File: config.mk
export PLATFORM = asap7
export DESIGN_NAME = lsu_align
export DESIGN_NICKNAME = d
export VERILOG_FILES = /design/src/rtl/lsu_pkg.sv /design/src/rtl/lsu_lane.sv /design/src/rtl/lsu_align.sv
export SDC_FILE = /design/constraint.sdc
export NUM_CORES = 1
export LEC_CHECK = 0
export BUFFER_PORTS_ARGS = -buffer_cell BUFx2_ASAP7_75t_R
export CORE_AREA = 1 1 12.8 18.8
export CORNER = WC
export CTS_BUF_LIST = BUFx8_ASAP7_75t_R
export CTS_CLUSTER_DIAMETER = 8
export DETAILED_ROUTE_END_ITERATION = 8
export DIE_AREA = 0 0 13.8 19.8
export GPL_TIMING_DRIVEN = 0
export PLACE_DENSITY_LB_ADDON = 0.1
export REMOVE_ABC_BUFFERS = 1
export SYNTH_ARGS = -nofsm -noshare
export SYNTH_HDL_FRONTEND = slang
export SYNTH_SLANG_ARGS = --single-unit
File: constraint.sdc
# times in ps, capacitances in fF
create_clock -name clk -period 1000 [get_ports clk]
set_clock_uncertainty 10 [all_clocks]
set_input_delay 250 -clock clk [delete_from_list [all_inputs] [get_ports clk]]
set_output_delay 250 -clock clk [all_outputs]
set_load 1 [all_outputs]
File: src/rtl/lsu_pkg.sv
// Shared definitions for the load/store alignment unit: funct3 codes,
// FSM state type and access-size helpers.
package lsu_pkg;

    localparam logic [2:0] F3_B  = 3'b000;
    localparam logic [2:0] F3_H  = 3'b001;
    localparam logic [2:0] F3_W  = 3'b010;
    localparam logic [2:0] F3_BU = 3'b100;
    localparam logic [2:0] F3_HU = 3'b101;

    typedef enum logic {
        IDLE   = 1'b0,
        SECOND = 1'b1
    } lsu_state_t;

    // Access width in bytes (1, 2 or 4); only meaningful for legal codes.
    function automatic logic [2:0] access_size(input logic [2:0] funct3);
        case (funct3[1:0])
            2'b00:   access_size = 3'd1;
            2'b01:   access_size = 3'd2;
            default: access_size = 3'd4;
        endcase
    endfunction

    function automatic logic f3_legal(input logic we, input logic [2:0] funct3);
        if (we)
            f3_legal = (funct3 == F3_B) || (funct3 == F3_H) || (funct3 == F3_W);
        else
            f3_legal = (funct3 == F3_B) || (funct3 == F3_H) || (funct3 == F3_W) ||
                       (funct3 == F3_BU) || (funct3 == F3_HU);
    endfunction

endpackage

File: src/rtl/lsu_lane.sv
// Byte-lane datapath: merges store data into an old word and extracts/extends
// load data, for either half of a possibly word-crossing access.
module lsu_lane
    import lsu_pkg::*;
(
    input  logic [2:0]  funct3,
    input  logic [1:0]  off,
    input  logic        phase,
    input  logic [31:0] old_word,
    input  logic [31:0] lo_word,
    input  logic [31:0] wdata,
    output logic [31:0] store_word,
    output logic [31:0] load_data
);

    logic [3:0]  size_mask;
    logic [7:0]  mask64;
    logic [63:0] wdata64;
    logic [63:0] raw64;
    logic [3:0]  mask;
    logic [31:0] new_bytes;
    logic [31:0] raw;

    always_comb begin
        case (funct3[1:0])
            2'b00:   size_mask = 4'b0001;
            2'b01:   size_mask = 4'b0011;
            default: size_mask = 4'b1111;
        endcase

        // Treat the two words as one 64-bit window; phase picks which half.
        mask64  = {4'b0000, size_mask} << off;
        wdata64 = {32'h0, wdata} << {off, 3'b000};

        if (phase) begin
            mask      = mask64[7:4];
            new_bytes = wdata64[63:32];
            raw64     = {old_word, lo_word} >> {off, 3'b000};
        end else begin
            mask      = mask64[3:0];
            new_bytes = wdata64[31:0];
            raw64     = {32'h0, old_word} >> {off, 3'b000};
        end

        store_word = old_word;
        for (int i = 0; i < 4; i++) begin
            if (mask[i])
                store_word[8*i +: 8] = new_bytes[8*i +: 8];
        end

        raw = raw64[31:0];
        case (funct3)
            F3_B:    load_data = {{24{raw[7]}}, raw[7:0]};
            F3_H:    load_data = {{16{raw[15]}}, raw[15:0]};
            F3_W:    load_data = raw;
            F3_BU:   load_data = {24'h0, raw[7:0]};
            F3_HU:   load_data = {16'h0, raw[15:0]};
            default: load_data = 32'h0;
        endcase
    end

endmodule

File: src/rtl/lsu_align.sv
// Load/store unit between execute and a word-only DMEM: read-modify-write for
// sub-word stores, lane extraction for loads, two-cycle split for word-crossers.
module lsu_align
    import lsu_pkg::*;
(
    input  logic        clk,
    input  logic        rst_n,
    input  logic        req_valid,
    input  logic        req_we,
    input  logic [2:0]  req_funct3,
    input  logic [31:0] req_addr,
    input  logic [31:0] req_wdata,
    output logic        stall,
    output logic        rsp_valid,
    output logic [31:0] rsp_rdata,
    output logic        rsp_fault,
    output logic        mem_read,
    output logic        mem_write,
    output logic [31:0] mem_addr,
    output logic [31:0] mem_wdata,
    input  logic [31:0] mem_rdata
);

    lsu_state_t  state;
    lsu_state_t  state_next;
    logic [31:0] lo_hold;
    logic        lo_load;

    logic [1:0]  off;
    logic [2:0]  size;
    logic [2:0]  end_pos;
    logic        split;
    logic        legal;
    logic [31:0] addr_a;
    logic [31:0] addr_b;
    logic        phase;
    logic [31:0] store_word;
    logic [31:0] load_data;

    assign off     = req_addr[1:0];
    assign size    = access_size(req_funct3);
    assign end_pos = {1'b0, off} + size;
    assign split   = (end_pos > 3'd4);
    assign legal   = f3_legal(req_we, req_funct3);
    assign addr_a  = {req_addr[31:2], 2'b00};
    assign addr_b  = addr_a + 32'd4;
    assign phase   = (state == SECOND);

    lsu_lane u_lane (
        .funct3     (req_funct3),
        .off        (off),
        .phase      (phase),
        .old_word   (mem_rdata),
        .lo_word    (lo_hold),
        .wdata      (req_wdata),
        .store_word (store_word),
        .load_data  (load_data)
    );

    always_ff @(posedge clk or negedge rst_n) begin
        if (!rst_n) begin
            state   <= IDLE;
            lo_hold <= 32'h0;
        end else begin
            state <= state_next;
            if (lo_load)
                lo_hold <= mem_rdata;
        end
    end

    always_comb begin
        state_next = state;
        lo_load    = 1'b0;
        stall      = 1'b0;
        rsp_valid  = 1'b0;
        rsp_fault  = 1'b0;
        rsp_rdata  = 32'h0;
        mem_read   = 1'b0;
        mem_write  = 1'b0;
        mem_addr   = 32'h0;
        mem_wdata  = 32'h0;

        case (state)
            IDLE: begin
                if (req_valid) begin
                    if (!legal) begin
                        rsp_valid = 1'b1;
                        rsp_fault = 1'b1;
                    end else begin
                        // Stores read too: the old word feeds the merge.
                        mem_read  = 1'b1;
                        mem_write = req_we;
                        mem_addr  = addr_a;
                        mem_wdata = req_we ? store_word : 32'h0;
                        if (split) begin
                            stall      = 1'b1;
                            lo_load    = !req_we;
                            state_next = SECOND;
                        end else begin
                            rsp_valid = 1'b1;
                            rsp_rdata = req_we ? 32'h0 : load_data;
                        end
                    end
                end
            end
            SECOND: begin
                // Request fields are held stable by the core; req_valid is ignored.
                mem_read   = 1'b1;
                mem_write  = req_we;
                mem_addr   = addr_b;
                mem_wdata  = req_we ? store_word : 32'h0;
                rsp_valid  = 1'b1;
                rsp_rdata  = req_we ? 32'h0 : load_data;
                state_next = IDLE;
            end
            default: state_next = IDLE;
        endcase
    end

endmodule
==> results of run 1 <==
-- power breakdown --
part	internal, mW	switching (mW)
combinational	0.0479	0.0424
sequential	0.0402	0.00823
clock	0.0161	0.0120
total	0.104	0.0626
-- final timing paths --
check                            startpoint       endpoint  depth (start not counted)
worst max-delay path            req_addr[1]  rsp_rdata[18]                          9
worst min-delay path             lo_hold[8]     lo_hold[8]                          2
worst max register to register        phase    lo_hold[19]                          9
worst min register to register   lo_hold[8]     lo_hold[8]                          2
max in group asynchronous             rst_n    lo_hold[11]                          1
min in group asynchronous             rst_n    lo_hold[22]                          1
-- worst min-delay path: stages, from the launching register on --
cell	delay (ps)
DFFASRHQNx1	87
NAND2x1	17
OA21x2	24
-- state kept, by name, indices dropped and copies added, names as in the netlist --
register,flops
phase,1
lo_hold,32
-- kinds of logic (layout without fill, tap and decap cells) --
| kind of cell | after synthesis | count (layout) |
|---|---|---|
| AND/OR/NAND/NOR | 293 | 293 |
| flip-flops | 33 | 33 |
| XOR/XNOR | 4 | 4 |
| other | 2 | 35 |
| AO/OA/AOI/OAI | 353 | 359 |
| buffers and inverters | 153 | 282 |
-- cell usage after synthesis, drive strengths merged --
cell       count
OR2           17
AO32          10
BUF          104
AO221         18
NOR3           7
AO31           1
AO21         108
AND4          13
NAND3          1
OR5            1
OA211         72
NOR2          16
OAI21          4
XNOR2          3
AND3          44
AOI21          6
AND2         104
OR3           14
INV           49
XOR2           1
OA21          77
TIELO          1
AND5           7
OR4            2
TIEHI          1
NAND2         67
DFFASRHQN     33
AOI211         4
AO22          31
OA31          21
AOI22          1
-- layer usage --
layer	track usage	vias to the layer above
M1	-	3334
M2	0.283	5065
M3	0.288	703
M4	0.0373	136
M5	0.0394	2
M6	0	0
M7	0	-
-- repair_timing --
| item | CTS | global route |
|---|---|---|
| endpoints found under the setup margin | 62 | 21 |
| pin swaps | 5 | 0 |
| gates cloned | 7 | 1 |
| setup buffers | 5 | 1 |
| gates resized for setup | 17 | 6 |
| hold buffers | 0 | 0 |
-- area by class of cell --
class,count,area (um2),area share
Tie cell,35,1.53,0.0140
Timing Repair Buffer,226,18.9,0.173
Sequential cell,33,12.5,0.115
Clock buffer,6,1.05,0.00961
Tap cell,130,3.79,0.0347
Multi-Input combinational cell,656,68.8,0.630
Clock inverter,1,0.0437,0.000401
Inverter,49,2.54,0.0232
==> impl_results.md, run 1 <==
- XOR/XNOR Fraction of Synth Area: 0.00701
- M4 wire len: roughly 360 um
- Area Growth Syn to Fin: 19.3%
- Placer Congestion: 0.576
- NumNets Final: 1109
- Setup ws final: 7.40 ps
- Die ar.: 273 um2
- Peak supply drop: between 600 and 700 uV
- Kind of cell adding the most delay to the critical path: buffers and inverters
- Number of global-route vias before repair: 8092
- First-pass GRT wire length: between 4000 and 5000 um
- Pin count of the biggest net entering global routing: between 50 and 60
- Yosys reg bits: 33
- P_leak: roughly 1400 nW
- Period utilization: 0.993
- GRT Residual Overflow: 0
- Compound-Gate Fraction of Synth Area: 0.441
- Top cells by area, synth: DFFASRHQNx1, AO21x1, AND2x2, OA211x2, OA21x2
- Final Hold Fails: 0
- Vias/cell: roughly 8
- Pre-CTS WS: -168 ps
- Worst Path Class, Setup: in2out
- Post-Syn Area: 91.6 um2
- Routed WL: between 3000 and 4000 um
- Non-Filler Instances: around 1.1k
- Routed length on M2: between 1000 and 1500 um
- Min Hold Slack: between 90 and 100 ps
- Overall Global Routing Usage: 0.134
- Skew-Pair Late Insertion Delay: 68 ps
- Die Y: roughly 20 um
- Setup crit end kind: output pin
- Worst-path cell with the longest stage delay: AO32x1
- Residual DRC: 0
- Sequential area share after synthesis: 0.137
- Reg2Reg Setup Slack: between 300 and 400 ps
- Most frequent cells in the layout: BUFx2, AO21x1, AND2x2
- Most frequent CP cell: BUFx6f
- Root cell of the clock tree: BUFx8
- Commonest non-fill, non-tap cell in the layout: BUFx2
- Hold crit path type: reg2reg
- Netlist cell types: 38
- Top cell type's share of synthesized area: 0.137
- Layout Utilization: 0.529
- Worst Path Required: 740 ps
- Clk sinks: 33
- CTS tree: done
- # H-tree levels: 2
- M3 Routed Length: ~1600 um
- Fillers: 1303
- Buffers added on ports: roughly 200
- Crit path DAT: ~730 ps
- DR iter-0 viols: around 220
- Adder-Cell Fraction of Synth Area: 0
- WP buf/inv: 5
- Status: completed
- Synthesized area per cell: ~0.11 um2
- Synth Instances: about 840
- Drt first pass iters: 4
- DP Area: around 110 um2
- Slowest stage delay, CP: between 70 and 80 ps
- Via count: approximately 9.2k
- Worst-path cell chain: BUFx6f, INVx3, BUFx12f, AND2x4, AO32x1, OA211x2, BUFx6f, OA31x2, BUFx2
- Fmax: between 1000 and 1500 MHz
- Final min period: about 990 ps
- Post-DRT Antenna Nets: 0
- Ant. Diodes: 0
- Worst-Margin Slew: ~270 ps
- CP Launch Type: primary input
- Main combinational cell family by area after synthesis: compound AO/OA/AOI/OAI gates
- Simple-gate share of the synthesized area: 0.294
- Starting Density: 0.443
- Cells after DPL: about 1.1k
- Total Power: around 170 uW
- Total of warnings raised by yosys: 1
- Die Wd: 13.8 um
- Clock buffer depth: 2
- Post-DR wirelength/cell: 2.79 um
- Largest area contributor in the netlist: DFFASRHQNx1
- Reg clk slew, reported paths: roughly 23 ps
- Final Slew Violations: 0
- CTS Buf Count: 5
- Row cnt: 65
- Final Setup Violations: 0
- Share of cells above drive strength 1: 0.538
- PD cells: ~1500 nW/um2
- Max-Cap Viols: 0
- Post-DP HPWL: approximately 2100 um
- Setup tns final: 0 ps
- Core area: 207 um2
- Top-Level Pins: between 200 and 250
- CP Max Fanout: 50
- Slew HR: 0.163
- Fin area: roughly 110 um2
- RSZ-0062 raised after global routing: no
No activity file was read; power rests on OpenSTA's default activity.
==> run 2: changes to the inputs <==
--- a/config.mk
+++ b/config.mk
@@ -14,6 +14,7 @@
 export DIE_AREA = 0 0 13.8 19.8
 export GPL_TIMING_DRIVEN = 0
 export PLACE_DENSITY_LB_ADDON = 0.1
+export RECOVER_POWER = 100
 export REMOVE_ABC_BUFFERS = 1
 export SYNTH_ARGS = -nofsm -noshare
 export SYNTH_HDL_FRONTEND = slang
==> run 2 against run 1 <==
- largest power group unchanged
- register-to-register slack got worse by 88 ps
- clock-buffer cell count did not move
- critical endpoint is now mem_wdata[16]
- sequential power barely moved
- first-iteration DRC count rose by 6.9%
- critical path depth did not move
- worst setup slack got worse by 1.3 ps
- maximum frequency fell by 0.13%
- clock power barely moved
- non-clock buffer count did not move
- combinational power fell by 0.8%
- hold slack improved by 0.25 ps
- cell count did not move
==> impl_results.md, run 2 (synthesis gave the netlist of run 1 again) <==
- Fmax: 1010 MHz (-0.13%)
- DR iter-0 viols: 233 (+6.9%)
- Cells after DPL: 1115 (unchanged)
- Final Slew Violations: 0 (unchanged)
- Area Growth Syn to Fin: 18.4%
- Worst-Margin Slew: 270 ps (+1.72 ps)
- Non-Filler Instances: 1136 (unchanged)
- Core area: 207 um2 (unchanged)
- Share of cells above drive strength 1: 0.536 (-0.00199)
- Final Hold Fails: 0 (unchanged)
- Post-DP HPWL: 2080 um (unchanged)
- First-pass GRT wire length: 4580 um (unchanged)
- CP Max Fanout: 43 (-14%)
- Number of global-route vias before repair: 8092 (unchanged)
- Min Hold Slack: 94.2 ps (+0.252 ps)
- Routed WL: 3170 um (+0.16%)
- Slew HR: 0.157 (-0.00538)
- NumNets Final: 1109 (unchanged)
- Ant. Diodes: 0 (unchanged)
- Worst Path Required: 740 ps (about the same)
- Final min period: 994 ps (+1.31 ps)
- Most frequent cells in the layout: BUFx2, AO21x1, AND2x2
- Status: completed
- Final Setup Violations: 0 (unchanged)
- Hold crit path type: reg2reg
- Residual DRC: 0 (unchanged)
- Pin count of the biggest net entering global routing: 51 (unchanged)
- Max reg flops: 32 (unchanged)
- Setup ws final: 6.08 ps (-1.31 ps)
- Pre-CTS WS: -168 ps (unchanged)
- Setup tns final: 0 ps (unchanged)
- Setup crit end kind: output pin
- Vias/cell: 8.19 (+0.64%)
- Worst Path Class, Setup: in2out
- # H-tree levels: 2 (unchanged)
- RSZ-0062 raised after global routing: no
- CTS tree: done
- Die Wd: 13.8 um (unchanged)
- Top-Level Pins: 204 (unchanged)
- CTS Buf Count: 5 (unchanged)
- Die ar.: 273 um2 (unchanged)
- Peak supply drop: 606 uV (+0.52%)
- Reg clk slew, reported paths: 23 ps (about the same)
- Post-DR wirelength/cell: 2.79 um (+0.16%)
- Skew-Pair Late Insertion Delay: 68 ps (about the same)
- Hold Buf Count CTS: 0 (unchanged)
- Placer Congestion: 0.576 (unchanged)
- Clock buffer depth: 2 (unchanged)
- Drt first pass iters: 4 (unchanged)
- Period utilization: 0.994 (+0.00131)
- Buffers added on ports: 201 (unchanged)
- GRT Residual Overflow: 0 (unchanged)
- Overall Global Routing Usage: 0.134 (unchanged)
- Post-DRT Antenna Nets: 0 (unchanged)
- Row cnt: 65 (unchanged)
- CP Launch Type: primary input
- Largest Register: lo_hold
- Die Y: 19.8 um (unchanged)
- Starting Density: 0.443 (unchanged)
- Clk sinks: 33 (unchanged)
- PD cells: 1540 nW/um2 (+0.29%)
- Max-Cap Viols: 0 (unchanged)
- P_leak: 1340 nW (-1.9%)
- Via count: 9299 (+0.64%)
- Crit path DAT: 734 ps (about the same)
- Commonest non-fill, non-tap cell in the layout: BUFx2
- Root cell of the clock tree: BUFx8
==> run 2: what timing repair did <==
action / in CTS / in global routing
gates resized for setup: 17 / 6
setup endpoints to repair: 62 / 21
setup buffers: 5 / 1
pin swaps: 5 / 0
gates cloned: 7 / 1
==> run 2: area by class of cell <==
class / instances / area (um2)
fillers: 1311 / 98.2
clock inverters: 1 / 0.0437
inverters: 49 / 2.51
multi-input cells: 656 / 68.8
well taps: 130 / 3.79
clock buffers: 6 / 1.05
flip-flops and latches: 33 / 12.5
repair buffers: 226 / 18.2
tie cells: 35 / 1.53
==> run 2: through the flow <==
step / instance area [um2] / util / total power [mW]
floorplan: 84.2 / - / 0.109
global placement: 103 / 0.497 / 0.136
CTS: 109 / 0.526 / 0.167
detailed placement: 106 / 0.512 / 0.137
global route: 108 / 0.525 / 0.172
finish: 108 / 0.525 / 0.167
==> run 2: layer usage <==
layer	vias to the layer above	part of all wire	wire, um	GRT usage
M1	3334	-	-	-
M7	-	0	0	0
M2	5099	0.34	1080	0.283
M6	0	0	0	0
M3	730	0.50	1580	0.288
M4	136	0.12	368	0.0373
M5	0	0.045	143	0.0394
==> run 2: power by group <==
group	leakage (nW)	total, mW	internal (mW)	switching (mW)
clock	20.2	0.0281	0.0161	0.0120
combinational	1230	0.0908	0.0473	0.0422
sequential	89.6	0.0485	0.0402	0.00823
==> run 2: worst paths after layout <==
path                             start             to  slack, ps  cells after the start
max reg2reg                      phase    lo_hold[19]        297                      9
min                         lo_hold[8]     lo_hold[8]         94                      2
min in group asynchronous        rst_n    lo_hold[22]        227                      1
min reg2reg                 lo_hold[8]     lo_hold[8]         94                      2
max                        req_addr[0]  mem_wdata[16]          6                      9
max in group asynchronous        rst_n    lo_hold[11]        698                      1
==> run 2: worst max-delay path, stage by stage <==
cell	delay, ps
BUFx6f	43
BUFx16f	49
BUFx16f	37
CKINVDCx10	39
AND2x2	63
OA21x2	70
NOR2x1	60
OA211x2	65
BUFx2	34
==> run 3: changes to the inputs <==
--- a/config.mk
+++ b/config.mk
@@ -5,7 +5,7 @@
 export SDC_FILE = /design/constraint.sdc
 export NUM_CORES = 1
 export LEC_CHECK = 0
-export BUFFER_PORTS_ARGS = -buffer_cell BUFx2_ASAP7_75t_R
+export BUFFER_PORTS_ARGS = -buffer_cell BUFx3_ASAP7_75t_R
 export CORE_AREA = 1 1 12.8 18.8
 export CORNER = WC
 export CTS_BUF_LIST = BUFx8_ASAP7_75t_R
@@ -13,7 +13,7 @@
 export DETAILED_ROUTE_END_ITERATION = 8
 export DIE_AREA = 0 0 13.8 19.8
 export GPL_TIMING_DRIVEN = 0
-export PLACE_DENSITY_LB_ADDON = 0.1
+export PLACE_DENSITY = 0.7
 export RECOVER_POWER = 100
 export REMOVE_ABC_BUFFERS = 1
 export SYNTH_ARGS = -nofsm -noshare
==> run 3 against run 2 <==
- critical path depth grew 1
- maximum frequency shrank 0.40%
- clock-buffer cell count shrank 1
- cell area grew 2.0%
- wire length shrank 5.8%
- cell count grew 0.35%
- hold slack is essentially flat
- die area is the same
- global-route usage shrank 0.71 points
- critical path type unchanged
- largest power group unchanged
==> impl_results.md, run 3 (synthesis gave the netlist of run 1 again) <==
- Status: completed
- Fmax: 1000 MHz (-0.40%)
- CP Max Fanout: 50 (+16%)
- Ant. Diodes: 0 (unchanged)
- Drt first pass iters: 4 (unchanged)
- Worst Path Class, Setup: in2out
- PD cells: 1520 nW/um2 (-1.7%)
- Die Wd: 13.8 um (unchanged)
- Final Setup Violations: 0 (unchanged)
- CP Launch Type: primary input
- Comb power frac: 0.553 (+0.011)
- Crit path DAT: 738 ps (+4 ps)
- Period utilization: 0.998 (+0.00404)
- Setup ws final: 2.05 ps (-4.04 ps)
- Sw frac: 0.370 (-0.00343)
- Vias/cell: 8.08 (-1.3%)
- Reg2Reg Depth: 7 (-2)
- CTS Buf Count: 5 (unchanged)
- Internal power: 104 uW (+0.79%)
- Sequential share of power: 0.290 (about the same)
- Worst Path Required: 740 ps (about the same)
- Hold depth: 2 (unchanged)
- Worst-Margin Slew: 263 ps (-7.18 ps)
- Max reg flops: 32 (unchanged)
- Clk sinks: 33 (unchanged)
- Share of cells above drive strength 1: 0.539 (+0.00283)
- Row cnt: 65 (unchanged)
- Core area: 207 um2 (unchanged)
- Routed length on M2: 957 um (-11%)
- Top-Level Pins: 204 (unchanged)
- Placer Congestion: 0.580 (+0.73%)
- Clock buffer depth: 2 (unchanged)
- Largest Register: lo_hold
- Routed WL: 2980 um (-5.8%)
- Skew-Pair Late Insertion Delay: 69 ps (about the same)
- P_sw: 62.1 uW (-0.61%)
- DR iter-0 viols: 253 (+8.6%)
- Final min period: 998 ps (+4.04 ps)
- M3 Routed Length: 1480 um (-6.6%)
- Hold crit path type: reg2reg
- Max-Cap Viols: 0 (unchanged)
- Commonest non-fill, non-tap cell in the layout: BUFx3
- # H-tree levels: 2 (unchanged)
- Starting Density: 0.443 (unchanged)
- Most frequent cells in the layout: BUFx3, AO21x1, AND2x2
- CTS tree: done
- NumNets Final: 1112 (+0.27%)
- Final Slew Violations: 0 (unchanged)
- First-pass GRT wire length: 4380 um (-4.4%)
- Setup crit end kind: output pin
- Residual DRC: 0 (unchanged)
- GRT Residual Overflow: 0 (unchanged)
- Via count: 9215 (-0.90%)
- P_leak: 1430 nW (+6.6%)
- Area Growth Syn to Fin: 20.8%
- Min Hold Slack: 94.1 ps (-0.0454 ps)
- RSZ-0062 raised after global routing: no
- Number of global-route vias before repair: 8068 (-0.30%)
- Post-DR wirelength/cell: 2.62 um (-6.2%)
- Overall Global Routing Usage: 0.127 (-0.00713)
- M4 wire len: 421 um (+14%)
- Buffers added on ports: 201 (unchanged)
- Pin count of the biggest net entering global routing: 52 (+2.0%)
- Post-DP HPWL: 2040 um (-1.8%)
- Die Y: 19.8 um (unchanged)
- Hold Buf Count CTS: 0 (unchanged)
- Pre-CTS WS: -161 ps (+7.36 ps)
- Slew HR: 0.180 (+0.0224)
- Root cell of the clock tree: BUFx8
- Final Hold Fails: 0 (unchanged)
- Post-DRT Antenna Nets: 0 (unchanged)
- Die ar.: 273 um2 (unchanged)
- Reg clk slew, reported paths: 22 ps (about the same)
- Clock network fraction of total power: 0.158 (-0.010)
- Peak supply drop: 712 uV (+18%)
## run 3: cell count changes in the layout (fill, tap and decap cells not counted), sizes merged
| cell | before | now |
|---|---|---|
| CKINVDC | 1 | 0 |
| BUF | 232 | 234 |
| INV | 49 | 52 |
| AND2 | 104 | 105 |
| OA211 | 77 | 76 |
## run 3: worst max-delay path, stage by stage
cell and delay, ps:
BUFx10 44, INVx5 30, BUFx10 49, BUFx10 47, AND2x6 52, AO32x1 69
OA211x2 62, BUFx6f 37, OA31x2 41, BUFx3 29
## run 3: routing by layer
layer,track usage,up-vias,share of wire
M1,-,3339,-
M2,0.264,4946,0.32
M3,0.268,805,0.49
M4,0.0432,125,0.14
M5,0.0395,0,0.043
M6,0,0,0
M7,0,-,0
## run 3: path summary, 6_finish.rpt
check / startpoint / end / slack [ps]
worst max-delay path: req_addr[1] / rsp_rdata[28] / 2
worst min-delay path: lo_hold[12] / lo_hold[12] / 94
worst max register to register: phase / lo_hold[2] / 348
worst min register to register: lo_hold[12] / lo_hold[12] / 94
max in group asynchronous: rst_n / lo_hold[21] / 704
min in group asynchronous: rst_n / lo_hold[10] / 221
## run 3: metrics by stage
stage | cell area, um2 | util | std cells | power [mW] | setup TNS (ps)
global route | 111 | 0.535 | 1140 | 0.173 | 0
global placement | 106 | 0.511 | 1098 | 0.139 | -41505
floorplan | 84.2 | - | 767 | 0.109 | -3509
finish | 111 | 0.535 | 1140 | 0.168 | 0
CTS | 111 | 0.539 | 1133 | 0.168 | 0
detailed placement | 109 | 0.528 | 1116 | 0.140 | -6019
## run 3: area by class of cell
type / instances / area (um2)
repair buffers: 229 / 20.7
clock buffers: 5 / 0.875
tie cells: 35 / 1.53
flip-flops and latches: 33 / 12.5
well taps: 130 / 3.79
fillers: 1205 / 96.0
inverters: 49 / 2.27
multi-input cells: 656 / 68.8
clock inverters: 3 / 0.204
## run 3: timing repair
item                                    CTS  global route
endpoints found under the setup margin   53            32
pin swaps                                 5             3
cloned                                    5             2
setup buffers                             4             5
gates resized for setup                  11             3
## run 3: power by group through the flow
stage / registers [mW] / clock network [mW] / logic [mW]
after floorplan: 0.0486 / 0 / 0.0609
after global placement: 0.0496 / 0 / 0.0892
after detailed placement: 0.0491 / 0 / 0.0914
after CTS: 0.0486 / 0.0266 / 0.0931
after global routing: 0.0491 / 0.0275 / 0.0966
final: 0.0486 / 0.0265 / 0.0928
